==> config.mk <==
export PLATFORM = asap7
export DESIGN_NAME = hazard_ctrl
export DESIGN_NICKNAME = d
export VERILOG_FILES = /design/src/rtl/mips_pkg.sv /design/src/rtl/md_tracker.sv /design/src/rtl/hazard_ctrl.sv
export SDC_FILE = /design/constraint.sdc
export NUM_CORES = 1
export LEC_CHECK = 0
export BUFFER_PORTS_ARGS = -buffer_cell BUFx2_ASAP7_75t_R
export CAP_MARGIN = 30
export CORE_MARGIN = 2.5
export CORE_UTILIZATION = 46
export CORNER = WC
export DETAILED_ROUTE_END_ITERATION = 12
export PLACE_DENSITY = 0.88
export SLEW_MARGIN = 10
export SYNTH_ARGS = -nofsm -noshare
export SYNTH_HDL_FRONTEND = slang
export SYNTH_HIERARCHICAL = 1
export SYNTH_MINIMUM_KEEP_SIZE = 0
export SYNTH_SLANG_ARGS = --single-unit
export TNS_END_PERCENT = 10
==> constraint.sdc <==
# times in ps, capacitances in fF
create_clock -name clk -period 390 [get_ports clk]
set_input_delay 39 -clock clk [delete_from_list [all_inputs] [get_ports clk]]
set_output_delay 39 -clock clk [all_outputs]
set_load 0.5 [all_outputs]
==> src/rtl/mips_pkg.sv <==
// Shared MIPS encodings and hazard-controller types.
// Opcodes and functs are the subset the hazard logic has to recognise.
package mips_pkg;
  localparam logic [5:0] OP_RTYPE = 6'b000000;
  localparam logic [5:0] OP_J     = 6'b000010;
  localparam logic [5:0] OP_JAL   = 6'b000011;
  localparam logic [5:0] OP_BEQ   = 6'b000100;
  localparam logic [5:0] OP_BNE   = 6'b000101;
  localparam logic [5:0] OP_LW    = 6'b100011;
  localparam logic [5:0] OP_SW    = 6'b101011;
  localparam logic [5:0] OP_BUBBLE = 6'b111111;

  localparam logic [5:0] F_MFHI  = 6'b010000;
  localparam logic [5:0] F_MFLO  = 6'b010010;
  localparam logic [5:0] F_MULT  = 6'b011000;
  localparam logic [5:0] F_MULTU = 6'b011001;
  localparam logic [5:0] F_DIV   = 6'b011010;
  localparam logic [5:0] F_DIVU  = 6'b011011;

  typedef enum logic {RUN = 1'b0, MD_BUSY = 1'b1} md_state_e;
endpackage

==> src/rtl/md_tracker.sv <==
// Tracks an in-flight multiply/divide; md_busy stays high for MD_CYCLES-1
// cycles after the issuing edge.
module md_tracker
  import mips_pkg::*;
#(
  parameter int MD_CYCLES = 8
) (
  input  logic clk,
  input  logic rst_n,
  input  logic issue,
  output logic md_busy
);
  md_state_e  state_q, state_d;
  logic [4:0] cnt_q, cnt_d;

  always_ff @(posedge clk or negedge rst_n) begin
    if (!rst_n) begin
      state_q <= RUN;
      cnt_q   <= '0;
    end else begin
      state_q <= state_d;
      cnt_q   <= cnt_d;
    end
  end

  // issue is already masked by stall, so a new mult/div can never arrive in MD_BUSY
  always_comb begin
    state_d = state_q;
    cnt_d   = cnt_q;
    case (state_q)
      RUN: if (issue) begin
        state_d = MD_BUSY;
        cnt_d   = 5'(MD_CYCLES - 1);
      end
      MD_BUSY: begin
        cnt_d = cnt_q - 5'd1;
        if (cnt_q == 5'd1) state_d = RUN;
      end
      default: begin
        state_d = RUN;
        cnt_d   = '0;
      end
    endcase
  end

  always_comb begin
    md_busy = (state_q == MD_BUSY);
  end
endmodule

==> src/rtl/hazard_ctrl.sv <==
// Load-use / HI-LO stall and branch/jump flush control beside the ID stage.
// All outputs are combinational on the ID fields; only the md unit has state.
module hazard_ctrl
  import mips_pkg::*;
#(
  parameter int MD_CYCLES = 8
) (
  input  logic       clk,
  input  logic       rst_n,
  input  logic [5:0] id_opcode,
  input  logic [5:0] id_func,
  input  logic [4:0] id_rs,
  input  logic [4:0] id_rt,
  input  logic       ex_memread,
  input  logic [4:0] ex_rt,
  input  logic       branch_taken,
  input  logic       jump,
  output logic       pc_write,
  output logic       ifid_write,
  output logic       ifid_flush,
  output logic       idex_bubble,
  output logic       md_busy
);
  logic is_rtype, is_md, is_hilo, uses_rs, uses_rt;
  logic load_use, md_stall, stall, issue;

  assign is_rtype = (id_opcode == OP_RTYPE);
  assign is_md    = is_rtype && (id_func == F_MULT || id_func == F_MULTU ||
                                 id_func == F_DIV  || id_func == F_DIVU);
  assign is_hilo  = is_rtype && (id_func == F_MFHI || id_func == F_MFLO);
  assign uses_rs  = !(id_opcode == OP_J || id_opcode == OP_JAL || id_opcode == OP_BUBBLE);
  assign uses_rt  = is_rtype || id_opcode == OP_BEQ || id_opcode == OP_BNE ||
                    id_opcode == OP_SW;

  assign load_use = ex_memread && (ex_rt != 5'd0) &&
                    ((uses_rs && ex_rt == id_rs) || (uses_rt && ex_rt == id_rt));
  assign md_stall = md_busy && (is_hilo || is_md);
  assign stall    = load_use || md_stall;
  assign issue    = is_md && !stall;

  md_tracker #(.MD_CYCLES(MD_CYCLES)) u_md (
    .clk     (clk),
    .rst_n   (rst_n),
    .issue   (issue),
    .md_busy (md_busy)
  );

  // A stalled branch stays in ID and is re-evaluated, so stall wins over flush
  always_comb begin
    pc_write    = 1'b1;
    ifid_write  = 1'b1;
    ifid_flush  = 1'b0;
    idex_bubble = 1'b0;
    if (stall) begin
      pc_write    = 1'b0;
      ifid_write  = 1'b0;
      idex_bubble = 1'b1;
    end else if (branch_taken || jump) begin
      ifid_flush  = 1'b1;
    end
  end
endmodule

==> asap7_excerpts/config.mk <==
# From asap7/config.mk (excerpt)
# A value set with ?= is a default, which the design's own settings replace.
export DONT_USE_CELLS          = *x1p*_ASAP7* *xp*_ASAP7*
export DONT_USE_CELLS          += SDF* ICG*
export PLACE_DENSITY ?= 0.60
export MIN_ROUTING_LAYER       ?= M2
export MIN_CLK_ROUTING_LAYER   ?= M4
export MAX_ROUTING_LAYER       ?= M7
==> asap7_excerpts/tech.lef <==
# From asap7/lef/asap7_tech_1x_201209.lef (excerpt)
LAYER M2
  TYPE ROUTING ;
  DIRECTION HORIZONTAL ;
  WIDTH 0.018 ;
  PITCH 0.045 0.036 ;
END M2
LAYER M3
  TYPE ROUTING ;
  DIRECTION VERTICAL ;
  PITCH 0.036 ;
  WIDTH 0.018 ;
END M3
LAYER M4
  TYPE ROUTING ;
  DIRECTION HORIZONTAL ;
  PITCH 0.048 ;
  WIDTH 0.024 ;
END M4
LAYER M5
  TYPE ROUTING ;
  DIRECTION VERTICAL ;
  PITCH 0.048 ;
  WIDTH 0.024 ;
END M5
LAYER M6
  TYPE ROUTING ;
  DIRECTION HORIZONTAL ;
  PITCH 0.064 ;
  WIDTH 0.032 ;
END M6
LAYER M7
  TYPE ROUTING ;
  DIRECTION VERTICAL ;
  PITCH 0.064 ;
  WIDTH 0.032 ;
  TYPE ROUTING ;
  DIRECTION VERTICAL ;
END M7
# From asap7/lef/asap7sc7p5t_28_R_1x_220121a.lef (excerpt)
SITE asap7sc7p5t
  CLASS CORE ;
  SIZE 0.054 BY 0.270 ;
END asap7sc7p5t
==> asap7_excerpts/setRC.tcl <==
# From asap7/setRC.tcl (excerpt)
# kohm/um and fF/um, for estimates until the routed wires are extracted.
set_layer_rc -layer M2 -resistance 4.62311E-02 -capacitance 1.84542E-01
set_layer_rc -layer M3 -resistance 3.63251E-02 -capacitance 1.53955E-01
set_layer_rc -layer M4 -resistance 2.03083E-02 -capacitance 1.89434E-01
set_layer_rc -layer M5 -resistance 1.93005E-02 -capacitance 1.71593E-01
set_layer_rc -layer M6 -resistance 1.18619E-02 -capacitance 1.76146E-01
set_layer_rc -layer M7 -resistance 1.25311E-02 -capacitance 1.47030E-01
set_wire_rc -signal -resistance 3.23151E-02 -capacitance 1.73323E-01
set_wire_rc -clock -resistance 5.13971E-02 -capacitance 1.44549E-01
==> asap7_excerpts/cells.lib <==
/* Excerpt of the cell library that the flow read, with its values unchanged. Cells: for some kinds
   of gate, the type with the most instances after synthesis of the first run. It also covers part
   of the worst setup path after layout of the first run. Some of that path's arcs have their delay
   table, with only the index points near the path's slews and loads. Of an arc's conditions, only
   those that set its delay on the path are kept. Units and nominal conditions, the same in each
   file, are given once. Everything else is left out. */
/* asap7/lib/NLDM/asap7sc7p5t_AO_RVT_SS_nldm_211120.lib.gz */
library (asap7sc7p5t_AO_RVT_SS_nldm_211120) {
  delay_model : table_lookup;
  capacitive_load_unit (1,ff);
  leakage_power_unit : "1pW";
  time_unit : "1ps";
  voltage_unit : "1V";
  nom_temperature : 100;
  nom_voltage : 0.63;
  operating_conditions (PVT_0P63V_100C) {
    process : 1;
    temperature : 100;
    voltage : 0.63;
  }
  lu_table_template (delay_template_7x7_x1) {
    variable_1 : input_net_transition;
    variable_2 : total_output_net_capacitance;
  }
  cell (AO22x2_ASAP7_75t_R) {
    area : 0.1458;
    pin (Y) {
      direction : output;
      function : "(A1 * A2) + (B1 * B2)";
      timing () {
        related_pin : "B1";
        timing_sense : positive_unate;
        timing_type : combinational;
        when : "(!A1 * A2 * B2)";
        cell_fall (delay_template_7x7_x1) {
          index_1 ("10, 20, 40");
          index_2 ("2.88, 5.76, 11.52");
          values ( \
            "45.9661, 54.7495, 70.0147", \
            "48.7819, 57.6023, 72.8685", \
            "55.1813, 63.9769, 79.2669" \
          );
        }
      }
    }
    pin (A1) {
      direction : input;
      capacitance : 0.470834;
    }
    pin (A2) {
      direction : input;
      capacitance : 0.516788;
    }
    pin (B1) {
      direction : input;
      capacitance : 0.504317;
    }
    pin (B2) {
      direction : input;
      capacitance : 0.543511;
    }
  }
}
/* asap7/lib/NLDM/asap7sc7p5t_INVBUF_RVT_SS_nldm_220122.lib.gz */
library (asap7sc7p5t_INVBUF_RVT_SS_nldm_211120) {
  lu_table_template (delay_template_7x7_x1) {
    variable_1 : input_net_transition;
    variable_2 : total_output_net_capacitance;
  }
  cell (BUFx2_ASAP7_75t_R) {
    area : 0.0729;
    pin (Y) {
      direction : output;
      function : "A";
      timing () {
        related_pin : "A";
        timing_sense : positive_unate;
        timing_type : combinational;
        cell_fall (delay_template_7x7_x1) {
          index_1 ("5, 10, 20");
          index_2 ("1.44, 2.88, 5.76");
          values ( \
            "27.6902, 32.3373, 40.2369", \
            "29.3422, 33.9744, 41.8852", \
            "32.9584, 37.607, 45.5072" \
          );
        }
      }
    }
    pin (A) {
      direction : input;
      capacitance : 0.5065;
    }
  }
  cell (INVx1_ASAP7_75t_R) {
    area : 0.04374;
    leakage_power () {
      value : 707.158;
    }
    pin (Y) {
      direction : output;
      function : "!A";
    }
    pin (A) {
      direction : input;
      capacitance : 0.578766;
    }
  }
}
/* asap7/lib/NLDM/asap7sc7p5t_OA_RVT_SS_nldm_211120.lib.gz */
library (asap7sc7p5t_OA_RVT_SS_nldm_211120) {
  lu_table_template (delay_template_7x7_x1) {
    variable_1 : input_net_transition;
    variable_2 : total_output_net_capacitance;
  }
  cell (OA21x2_ASAP7_75t_R) {
    area : 0.10206;
    pin (Y) {
      direction : output;
      function : "(A1 * B) + (A2 * B)";
      timing () {
        related_pin : "A2";
        timing_sense : positive_unate;
        timing_type : combinational;
        cell_fall (delay_template_7x7_x1) {
          index_1 ("20, 40");
          index_2 ("1.44, 2.88, 5.76");
          values ( \
            "40.2472, 45.5464, 54.2292", \
            "46.4492, 51.7218, 60.1648" \
          );
        }
      }
    }
    pin (A1) {
      direction : input;
      capacitance : 0.513005;
    }
    pin (A2) {
      direction : input;
      capacitance : 0.542924;
    }
    pin (B) {
      direction : input;
      capacitance : 0.531608;
    }
  }
}
/* asap7/lib/NLDM/asap7sc7p5t_SEQ_RVT_SS_nldm_220123.lib */
library (asap7sc7p5t_SEQ_RVT_SS_nldm_220123) {
  cell (DFFASRHQNx1_ASAP7_75t_R) {
    area : 0.37908;
    leakage_power () {
      value : 4004.39;
    }
    pin (QN) {
      direction : output;
      function : "IQN";
    }
    pin (CLK) {
      direction : input;
      capacitance : 0.433982;
    }
    pin (D) {
      direction : input;
      capacitance : 0.527811;
    }
    pin (RESETN) {
      direction : input;
      capacitance : 0.704025;
    }
    pin (SETN) {
      direction : input;
      capacitance : 1.02641;
    }
    ff (IQN,IQNN) {
      clear : "!SETN";
      clocked_on : "CLK";
      next_state : "!D";
      preset : "!RESETN";
    }
  }
}
/* asap7/lib/NLDM/asap7sc7p5t_SIMPLE_RVT_SS_nldm_211120.lib.gz */
library (asap7sc7p5t_SIMPLE_RVT_SS_nldm_211120) {
  lu_table_template (delay_template_7x7_x1) {
    variable_1 : input_net_transition;
    variable_2 : total_output_net_capacitance;
  }
  cell (OR4x1_ASAP7_75t_R) {
    area : 0.10206;
    pin (Y) {
      direction : output;
      function : "(A) + (B) + (C) + (D)";
      timing () {
        related_pin : "D";
        timing_sense : positive_unate;
        timing_type : combinational;
        cell_fall (delay_template_7x7_x1) {
          index_1 ("10, 20, 40, 80");
          index_2 ("0.72, 1.44, 2.88");
          values ( \
            "57.9101, 64.2198, 74.318", \
            "59.705, 66.0229, 76.118", \
            "62.8918, 69.2171, 79.3043", \
            "68.3739, 74.7798, 84.9038" \
          );
        }
      }
    }
    pin (A) {
      direction : input;
      capacitance : 0.553988;
    }
    pin (B) {
      direction : input;
      capacitance : 0.50988;
    }
    pin (C) {
      direction : input;
      capacitance : 0.505853;
    }
    pin (D) {
      direction : input;
      capacitance : 0.524946;
    }
  }
  cell (XNOR2x2_ASAP7_75t_R) {
    area : 0.16038;
    leakage_power () {
      value : 3279.96;
    }
    pin (Y) {
      direction : output;
      function : "(A * B) + (!A * !B)";
    }
    pin (A) {
      direction : input;
      capacitance : 0.902191;
    }
    pin (B) {
      direction : input;
      capacitance : 0.858791;
    }
  }
}
# Word-level counts from Yosys, hierarchy flattened
# Index checks and enable logic that the tools add are counted.
# totals
regBits	6
inputBits	32
output_inout_bits	5
elab_cells	54
# op_classes
add_sub_neg	1
eq_ne	16
n_mux	9
bitwise_logic	1
reduce_logical	25
# op_table
cell	n
$eq A6 B5 Y1 const B	6
$logic_or A1 B1 Y1	13
$eq A6 B2 Y1 const B	2
$eq A6 B3 Y1 const B	2
$eq A6 B6 Y1 const B	2
$eq A5 B5 Y1	2
$pmux W5 S2	1
$logic_and A1 B1 Y1	8
$logic_not A6 Y1	1
$mux W1	6
$eq A5 B1 Y1 const B	1
$mux W5	1
$reduce_bool A5 Y1	1
$sub A5 B1 Y5 const B	1
$logic_not A1 Y1	2
$ne A2 B2 Y1 const B	1
$pmux W1 S2	1
$not A1 Y1	1

# Logic depth before layout (Yosys ltp)
# Gate-level depths: netlist of the first run.
# depth
ltp_word	12
depth_mapped	8
depth_no_buf	8

# Hierarchy
# Netlist of the first run, hierarchy kept.
# modules_own_cells
module	instances	cells_per_inst	area_each_um2	seq_area_each_um2
hazard_ctrl	1	43	4.738	0.000
md_tracker	1	29	4.709	2.274

# Worst setup path before layout of the first run
# OpenSTA, ideal clock, no wires.
# synth_path
path_kind	input -> register
startpoint	in ex_rt[1]
endpoint	reg u_md.cnt_q[0]
t_arrival_ps	319.6
required_time_ps	351.5
path_slack_ps	31.9
stages	8
n_path_buf	0
cell_sequence	OR4x1 > OA21x2 > AND5x1 > AOI22x1 > AND4x2 > INVx1 > AND2x2 > AOI21x1
# synth_between
elab_chain_len	8
elab_cells_between_ends	12
cone_classes	eq/ne: 3; reduce/logical: 9
# synth_lines
item	line	source
start, declared	hazard_ctrl.sv:15	input logic [4:0] ex_rt,
$eq A5 B5 Y1	hazard_ctrl.sv:36	((uses_rs && ex_rt == id_rs) || (uses_rt && ex_rt == id_rt));
$logic_and A1 B1 Y1	hazard_ctrl.sv:36	
$logic_or A1 B1 Y1	hazard_ctrl.sv:36	
$logic_and A1 B1 Y1 (*)	hazard_ctrl.sv:35	assign load_use = ex_memread && (ex_rt != 5'd0) &&
$logic_or A1 B1 Y1 (*)	hazard_ctrl.sv:38	assign stall = load_use || md_stall;
$logic_not A1 Y1 (*)	hazard_ctrl.sv:39	assign issue = is_md && !stall;
$logic_and A1 B1 Y1 (*)	hazard_ctrl.sv:39	
net issue	hazard_ctrl.sv:25	logic load_use, md_stall, stall, issue;
$ne A2 B2 Y1 (no line) (*)	--	
end signal, assigned	md_tracker.sv:22	cnt_q <= cnt_d;
end, declared	md_tracker.sv:14	logic [4:0] cnt_q, cnt_d;
# Mark *: on every way through the listed nets, which the timed path passes. The rest lies on a longest branch.
# A chain may end at the register's enable or synchronous reset.

# Final worst setup path of the first run
# layout_path
startpoint	in ex_rt[1]
endpoint	out idex_bubble
# layout_between
elab_chain_len	6
elab_cells_between_ends	10
cone_classes	eq/ne: 2; mux: 1; reduce/logical: 7
# layout_lines
item	line	source
$eq A5 B5 Y1	hazard_ctrl.sv:36	
$logic_and A1 B1 Y1	hazard_ctrl.sv:36	
$logic_or A1 B1 Y1	hazard_ctrl.sv:36	
$logic_and A1 B1 Y1 (*)	hazard_ctrl.sv:35	
$logic_or A1 B1 Y1 (*)	hazard_ctrl.sv:38	
$mux W1 (*)	hazard_ctrl.sv:54	if (stall) begin
end, declared	hazard_ctrl.sv:21	output logic idex_bubble,
# Mark *: on every way between the ends. The rest lies on a longest branch, timed or not.

# Cells and area after synthesis of the first run, for the excerpt's cell types
# synth_cell_usage
cell_type	n	total_area_um2
INVx1	9	0.394
XNOR2x2	8	1.283
DFFASRHQNx1	6	2.274
AO22x2	2	0.292
OA21x2	2	0.204
OR4x1	1	0.102
BUFx2	1	0.073
other types (21)	43	4.826
all cells	72	9.448

# Cell delays on the worst setup path of the routed design of the first run
# With extracted wires. A load is pins plus wire; the timer also models wire resistance, so a delay can differ from the table's value at that load.
# layout_path_start
path_kind	input -> output
port_arrival_ps	39.0
# layout_arcs
cell_type	pins	edge_in_out	wire_delay_in_ps	input_slew_ps	fanout	load_fF	cell_delay_ps	t_out_ps
BUFx2	A->Y	fall->fall	0.1	0.2	3	2.53	29.5	68.6
OR4x1	D->Y	fall->fall	0.1	20.5	1	0.65	59.1	127.8
OA21x2	A2->Y	fall->fall	0.1	21.1	2	1.18	39.6	167.5
OA21x2	B->Y	fall->fall	0.1	16.3	2	1.05	27.8	195.4
BUFx2	A->Y	fall->fall	0.0	15.6	1	0.62	28.7	224.1
AO22x2	B1->Y	fall->fall	0.0	10.8	3	3.29	47.3	271.5
OR2x6	A->Y	fall->fall	0.1	27.8	1	0.52	41.4	313.0
BUFx2	A->Y	fall->fall	0.0	13.9	1	0.80	28.7	341.7
# layout_path_end
t_arrival_ps	341.8
required_time_ps	351.0
path_slack_ps	9.2

==> run metrics, run 1 <==
share of cells above drive strength 1 59.20%; Port Buffer Count 35; worst hold path type input pin to asynchronous set/reset pin; Max Cap Viol 0; FF+latch count, synth 6; Clk Latency, worst-skew pair 54 ps; Area contributors post-synth DFFASRHQNx1, XNOR2x2, AOI21x1; multi-input logic area 6.605 sq um; placement row count 16; Starting DRT DRC Count 17; Worst setup SP type input pin; Leakage 157.1 nW; CTS tree done; RSZ-0062 raised after global routing false; # DRC 0; CP endpoint kind output pin; global-route wire length before repair 409 um; Final Max Slew Viols 0; wire per inst 1.713 um; storage element area 2.274 sq um; die width 9.531 um; Crit path largest cell delay 59 ps; Post-Syn Area per Cell 0.1312 sq um; initial core utilization 48.80%; Slew @ Worst Pin 97.13 ps; antenna cell count 0; Root Buffer BUFx2; clk_skew 2.914 ps; crit-path max FO 3; Post-synth ARST share 100.0%; slew margin rel. 69.65%; post-CTS sizing 0; worst-path cell chain BUFx2 > OR4x1 > OA21x2 > OA21x2 > BUFx2 > AO22x2 > OR2x6 > BUFx2; IO Pins 37; outcome completed; CP arrival 342 ps; endpoints failing hold 0; largest area contributor in the netlist DFFASRHQNx1; GP Congestion 0.4955; Post-DP HPWL 252.4 um; Final ANT Viol Nets 0; Core Util, Final 72.82%; yosys warns 33; dominant synthesized flop cell DFFASRHQNx1; min Tclk post-route 380.8 ps; All-Layer GR Usage 3.689%; core area 19.36 sq um; Max clock buf depth 2; CP dominant cell by count BUFx2; CP required 351 ps; most common cell in the netlist INVx1; CTS buffer count 3; Worst-path clk slew 21 ps; total number of vias 869; chip height 9.531 um; peak supply drop 2.758 mV; Area Overhead vs Synth 49.23%; layout net count 159; Post-Layout Cell Count 157; Yosys cell types 28; Yosys top cell area share 24.07%; CP max-delay cell OR4x1; Filler cells 99; mapped cell area 9.448 sq um; total grt overflow 0; clock sinks 6; register area share after synthesis 24.07%; vias in the first global route 897; CTS HTree Levels 1; commonest cells in the netlist INVx1, XNOR2x2, DFFASRHQNx1, NOR2x1, AOI21x1; Period Utilization, post-route 97.64%; # placed instances 152; final WL 269 um; critical path class input pin to output pin; largest net degree at the start of global routing 7; drt pass-1 iters 4; pwr/cell area 4660 nW/um^2; DIE AREA 90.84 sq um; Mapped Cells 72; vias per cell 5.535; Setup Viol. Count Final 0; fmax 2626 MHz
## registers in the layout (all words and copies together) (netlist names)
name and cells:
u_md/md_busy 1, u_md/cnt_q 5
## where the power goes
part / switching [mW] / leakage, nW / internal [mW] / total, mW
clock: 0.00551 / 2.83 / 0.00608 / 0.0116
combinational: 0.0118 / 142 / 0.0207 / 0.0327
sequential: 0.00555 / 12.3 / 0.0159 / 0.0215
## worst paths after layout
| path | cells past startpoint | slack [ps] | endpoint | start |
|---|---|---|---|---|
| min in group clk | 4 | 71 | u_md/cnt_q[4] | id_func[3] |
| max reg2reg | 6 | 95 | u_md/cnt_q[3] | u_md/md_busy |
| min reg2reg | 1 | 115 | u_md/cnt_q[0] | u_md/cnt_q[0] |
| min | 2 | 1 | u_md/cnt_q[3] | rst_n |
| max in group asynchronous | 2 | 373 | u_md/cnt_q[2] | rst_n |
| max | 8 | 9 | idex_bubble | ex_rt[1] |
## per-layer routing
layer / track usage (%) / vias to the layer above / wire length (um)
M5: 3.488 / 0 / 29
M3: 6.043 / 67 / 114
M6: 0 / 0 / 0
M1: - / 347 / -
M4: 3.267 / 17 / 51
M2: 5.832 / 438 / 74
M7: 0 / - / 0
## final cells by class
class,instances,share of cell area (%)
multi-input combinational,54,46.85
timing repair buffer,46,23.78
sequential,6,16.13
tap,32,6.618
inverter,10,3.206
tie,6,1.861
clock buffer,3,1.551
## placed cells by master, fill, tap and decap left out, types with 2 or more instances in the layout
cell         count
AND5x1           3
AND4x2           3
AOI21x1          5
AND2x2           3
XOR2x2           2
TIEHIx1          6
AND3x1           2
OR3x1            4
OA211x2          2
XNOR2x1          2
XNOR2x2          8
AO22x2           2
NOR2x1           6
OA21x2           2
BUFx2           49
INVx1            9
DFFASRHQNx1      6
## stage by stage
step | area, sq um | hold slack [ps] | TNS [ps] | power (mW) | worst slack [ps]
after detailed placement | 13.73 | 37.86 | -50.91 | 0.05395 | -17.19
after global routing | 14.10 | 2.566 | 0 | 0.06777 | 1.366
after global placement | 13.73 | 37.42 | -22.68 | 0.05310 | -9.862
after CTS | 14.03 | 2.562 | 0 | 0.06529 | 5.939
final | 14.10 | 1.369 | 0 | 0.06570 | 9.205
after floorplan | 9.667 | 10.75 | 0 | 0.04504 | 31.88
## kinds of logic (layout without fill, tap and decap cells)
family                 count (synthesis)  after routing  synth area share (%)
AND/OR/NAND/NOR                       27             27                 29.78
AO/OA/AOI/OAI                         14             14                 17.59
XOR/XNOR                              13             13                 22.53
buffers and inverters                 11             59                 5.556
flip-flops                             6              6                 24.07
other                                  1              6                0.4630
## critical path: cells and delay by family
family,cells,cell delay (ps)
AO/OA/AOI/OAI,3,115
buffers and inverters,3,87
AND/OR/NAND/NOR,2,101
## what timing repair did
action                     CTS  global route
hold buffers                 1             0
setup endpoints to repair    0             1
setup buffers                0             1
hold endpoints to repair     6             0
(Power assumes the default switching activity.)
==> run 2: changes to the inputs <==
BUFFER_PORTS_ARGS = unset   (was -buffer_cell BUFx2_ASAP7_75t_R)
CORE_UTILIZATION = 50   (was 46)
DONT_BUFFER_PORTS = 1   (was unset)
PLACE_DENSITY = 0.76   (was 0.88)
SKIP_LAST_GASP = 1   (was unset)
==> run metrics, run 2 (synthesized netlist as in run 1, its figures left out) <==
Max Cap Viol 0 (unchanged); CTS Hold Buffers Added 2 (+1); CTS buffer count 3 (unchanged); Port Buffer Count 0 (-100%); clock sinks 6 (unchanged); R2R Path End u_md/cnt_q[0]; GR peak layer M2; Top reg by flops u_md/cnt_q; layout net count 116 (-27%); IO Pins 37 (unchanged); FF-to-FF setup slack 62 ps (-33 ps); vias per cell 6.054 (+9.4%); wire per inst 2.036 um (+19%); pwr/cell area 5366 nW/um^2 (+15%); commonest cells after routing, fill and taps aside INVx1, XNOR2x2; GR Util M2 5.215% (-0.62 points); commonest non-fill, non-tap cell in the layout INVx1; Worst-path clk slew 20 ps (about the same); Max clock buf depth 2 (unchanged); RSZ-0062 raised after global routing false; min Tclk post-route 346.6 ps (-34.20 ps); total number of vias 678 (-22%); CTS HTree Levels 1 (unchanged); fmax 2885 MHz (+9.9%); Filler cells 99 (unchanged); worst hold path type input pin to asynchronous set/reset pin; Final Max Slew Viols 0 (unchanged); Leakage 110.2 nW (-30%); # DRC 0 (unchanged); crit-path max FO 5 (+2); total grt overflow 0 (unchanged); Starting DRT DRC Count 16 (-1); chip height 9.346 um (-1.9%); outcome completed; share of cells above drive strength 1 37.80% (-21 points); Reg power frac 36.4% (+3.7 points); Final ANT Viol Nets 0 (unchanged); Comb pwr share 44.3% (-5.4 points); drt pass-1 iters 2 (-2); slew margin rel. 71.06% (+1.4 points); crit path from u_md/md_busy; Area Overhead vs Synth 15.43%; Clock power frac 19.3% (+1.7 points); final WL 228 um (-15%); Post-DP HPWL 210.1 um (-17%); Slew @ Worst Pin 92.59 ps (-4.541 ps); Period Utilization, post-route 88.87% (-8.8 points); clk_skew 2.887 ps (-0.02653 ps); placement row count 15 (-1); global-route wire length before repair 352 um (-14%); post-CTS sizing 0 (unchanged); Net Switching 19.62 uW (-14%); core area 17.28 sq um (-11%); CTS tree done; max reg flops 5 (unchanged); Root Buffer BUFx2; Clk Latency, worst-skew pair 53 ps (about the same); CP required 351 ps (about the same); GP Congestion 0.4890 (-1.3%); Post-Route Setup TNS 0 ps (unchanged); CP endpoint kind output pin; peak supply drop 2.087 mV (-24%); critical path class register to output pin; Reg-to-Reg Start u_md/md_busy; endpoints failing hold 0 (unchanged); CP arrival 308 ps (-34 ps); grt M4 use 2.500% (-0.77 points); Int Pwr 38.79 uW (-9.2%); Setup Buffers After CTS 0 (unchanged); M3 usage 4.561% (-1.5 points); Setup Viol. Count Final 0 (unchanged); DIE AREA 87.35 sq um (-3.8%); initial core utilization 54.69% (+5.9 points); sw frac 33.53% (-1.2 points); Core Util, Final 63.12% (-9.7 points); Worst setup SP type register; antenna cell count 0 (unchanged); vias in the first global route 731 (-19%); largest net degree at the start of global routing 7 (unchanged); R2R cell count 6 (unchanged); die width 9.346 um (-1.9%); end of the critical path idex_bubble; All-Layer GR Usage 3.278% (-0.41 points)
run 2: changes by cell type in the layout (fill, tap and decap cells not counted), sizes merged:
cell  previous run  this run
BUF             49         6
run 2: worst min-delay path by stage:
| stage | endpoint | slack, ps | start |
|---|---|---|---|
| floorplan | u_md/cnt_q[0] | 11 | rst_n |
| global placement | u_md/cnt_q[3] | 11 | rst_n |
| detailed placement | u_md/cnt_q[3] | 11 | rst_n |
| CTS | u_md/cnt_q[3] | 3 | rst_n |
| global route | u_md/cnt_q[3] | 4 | rst_n |
| finish | u_md/md_busy | 3 | rst_n |
run 2: final cells by class:
cell class	instances	area [sq um]	area share, %
Tie cell	6	0.2624	2.406
Multi-Input combinational cell	54	6.605	60.56
Tap cell	30	0.8748	8.021
Timing Repair Buffer	3	0.2187	2.005
Inverter	10	0.4520	4.144
Clock buffer	3	0.2187	2.005
Sequential cell	6	2.274	20.86
run 2: layer usage:
metal	routed length [um]	vias up
M7	0	-
M3	76	63
M5	44	0
M4	40	19
M6	0	0
M1	-	259
M2	66	337
run 2: stage by stage:
step                instance area, sq um  cells  worst slack (ps)  power (mW)  hold WS [ps]
finish                             10.91    112             43.40     0.05852         3.367
global route                       10.91    112             34.31     0.06087         3.672
CTS                                10.91    112             42.54     0.05878         3.451
detailed placement                 10.54    107             17.32     0.04707         11.00
global placement                   10.54    107             19.58     0.04637         10.99
floorplan                          9.667     77             31.88     0.04504         10.75
run 2: power by group through the flow:
stage / clock network, mW / registers [mW] / logic [mW]
6_report: 0.0113 / 0.0213 / 0.0259
5_1_grt: 0.0119 / 0.0218 / 0.0272
4_1_cts: 0.0114 / 0.0214 / 0.0260
3_5_place_dp: 0 / 0.0216 / 0.0255
3_3_place_gp: 0 / 0.0215 / 0.0248
2_1_floorplan: 0 / 0.0209 / 0.0242
run 2: worst max-delay path, cell delays in order, from the launching register on:
cell and delay, ps:
DFFASRHQNx1 118, INVx2 25, OA211x2 68, OR2x6 43
==> run 3: changes to the inputs <==
PLACE_DENSITY = 0.78   (was 0.76)
clock period = 300 ps   (was 390 ps; I/O delays follow)
==> run metrics, run 3 (synthesized netlist as in run 1, its figures left out) <==
CP max-delay cell DFFASRHQNx1; crit path buf inv count 1 (unchanged); vias in the first global route 756 (+3.4%); fin area 11.81 sq um (+8.3%); FF-to-FF setup slack -4 ps (-66 ps); CP arrival 275 ps (-32 ps); fmax 3276 MHz; Final ANT Viol Nets 0 (unchanged); crit path from u_md/md_busy; Leakage 126.8 nW (+15%); critical path class register to output pin; worst-path cell chain INVx2 > OA211x2 > OR2x6; largest net degree at the start of global routing 7 (unchanged); antenna cell count 0 (unchanged); M3 usage 5.675% (+1.1 points); Area Overhead vs Synth 25.00%; Root Buffer BUFx2; CTS buffer count 3 (unchanged); peak supply drop 2.214 mV (+6.1%); Reg-to-Reg Start u_md/md_busy; commonest cells after routing, fill and taps aside BUFx2, XNOR2x2, INVx1; CTS HTree Levels 1 (unchanged); endpoints failing hold 0 (unchanged); placement row count 15 (unchanged); worst hold path type input pin to asynchronous set/reset pin; grt M4 use 4.907% (+2.4 points); chip height 9.346 um (unchanged); Filler cells 90 (-9.1%); wire per inst 1.942 um (-4.6%); Worst-path clk slew 19 ps (-2 ps); All-Layer GR Usage 3.319% (+0.041 points); Worst Setup Slack, final -5.273 ps (-48.67 ps); crit-path max FO 3 (-2); Period Utilization, post-route 101.8%; R2R cell count 6 (unchanged); DIE AREA 87.35 sq um (unchanged); slew margin rel. 72.59% (+1.5 points); Starting DRT DRC Count 9 (-7); Slew @ Worst Pin 87.73 ps (-4.865 ps); GR peak layer M3; clock sinks 6 (unchanged); Crit path largest cell delay 94 ps (-23 ps); Clk Latency, worst-skew pair 52 ps (about the same); Top reg by flops u_md/cnt_q; post-CTS sizing 0 (unchanged); outcome complete, but fails checks; max reg flops 5 (unchanged); Final Max Slew Viols 0 (unchanged); Top delay family on crit path flip-flops; total number of vias 727 (+7.2%); CP required 270 ps (-81 ps); Max Cap Viol 0 (unchanged); placed cell area 11.23 sq um (+6.5%); initial core utilization 54.69% (unchanged); GR Util M2 3.443% (-1.8 points); commonest non-fill, non-tap cell in the layout BUFx2; global-route wire length before repair 347 um (-1.4%); total grt overflow 0 (unchanged); Post-DP HPWL 218.2 um (+3.9%); layout net count 125 (+7.8%); min Tclk post-route 305.3 ps; CP endpoint kind output pin; final hold slack 18.90 ps (+15.53 ps); IO Pins 37 (unchanged); failing checks negative setup slack; final WL 235 um (+3.1%); R2R Path End u_md/cnt_q[4]; die width 9.346 um (unchanged); core area 17.28 sq um (unchanged); GP Congestion 0.4866 (-0.49%); Setup Viol. Count Final 2 (+2); vias per cell 6.008 (-0.75%); share of cells above drive strength 1 46.15% (+8.3 points); Port Buffer Count 0 (unchanged); Max clock buf depth 2 (unchanged); Post-Route Setup TNS -9.463 ps (-9.463 ps); drt pass-1 iters 2 (unchanged); clk_skew 2.933 ps (+0.04573 ps); # DRC 0 (unchanged); Worst setup SP type register; RSZ-0062 raised after global routing true; CTS tree done; pwr/cell area 6729 nW/um^2 (+25%)
## run 3: changes by cell type in the layout (fill, tap and decap cells not counted)
cell and change:
INVx1 -1, AND5x2 +1, AND2x2 -1, AND2x4 +1, AND5x1 -1, INVx2 +1, BUFx2 +9
## run 3: area by class of cell
class / instances / area (sq um) / area share (%)
clock buffer: 3 / 0.2187 / 1.852
tap: 30 / 0.8748 / 7.407
tie: 6 / 0.2624 / 2.222
inverter: 10 / 0.4666 / 3.951
multi-input combinational: 54 / 6.838 / 57.90
timing repair buffer: 12 / 0.8748 / 7.407
sequential: 6 / 2.274 / 19.26
## run 3: worst max-delay path by stage
stage / to / slack [ps] / cells past startpoint
floorplan: u_md/cnt_q[0] / -41 / 8
global placement: u_md/cnt_q[0] / -43 / 8
detailed placement: u_md/cnt_q[1] / -50 / 8
CTS: idex_bubble / -9 / 3
global route: idex_bubble / -14 / 3
finish: idex_bubble / -5 / 3
## run 3: routing by layer
metal	part of all wire, %	up-vias	wire (um)
M1	-	281	-
M2	20	352	46
M3	41	69	97
M4	27	25	64
M5	11	0	26
M6	0	0	0
M7	0	-	0
## run 3: stage by stage
step	instances	power [mW]	utilization [%]	setup WS [ps]
2_1_floorplan	77	0.05886	-	-41.06
3_3_place_gp	113	0.06339	64.98	-42.83
3_5_place_dp	113	0.06430	64.98	-49.75
4_1_cts	120	0.07923	67.93	-9.115
5_1_grt	121	0.08259	68.35	-13.58
6_report	121	0.07947	68.35	-5.273
## run 3: where the power goes
| part | total [mW] | internal, mW | switching (mW) |
|---|---|---|---|
| Clock | 0.0139 | 0.00786 | 0.00602 |
| Combinational | 0.0395 | 0.0239 | 0.0154 |
| Sequential | 0.0261 | 0.0207 | 0.00542 |
| Total | 0.0795 | 0.0525 | 0.0269 |
## run 3: timing repair
action	4_1_cts	5_1_grt
hold buffers	3	0
pin swaps	1	1
setup buffers	1	1
endpoints found under the setup margin	1	1
endpoints found under the hold margin	6	0
## run 3: tightest hold or removal path, cell delays in order
cell and delay (ps):
BUFx2 19, BUFx2 23, BUFx2 36
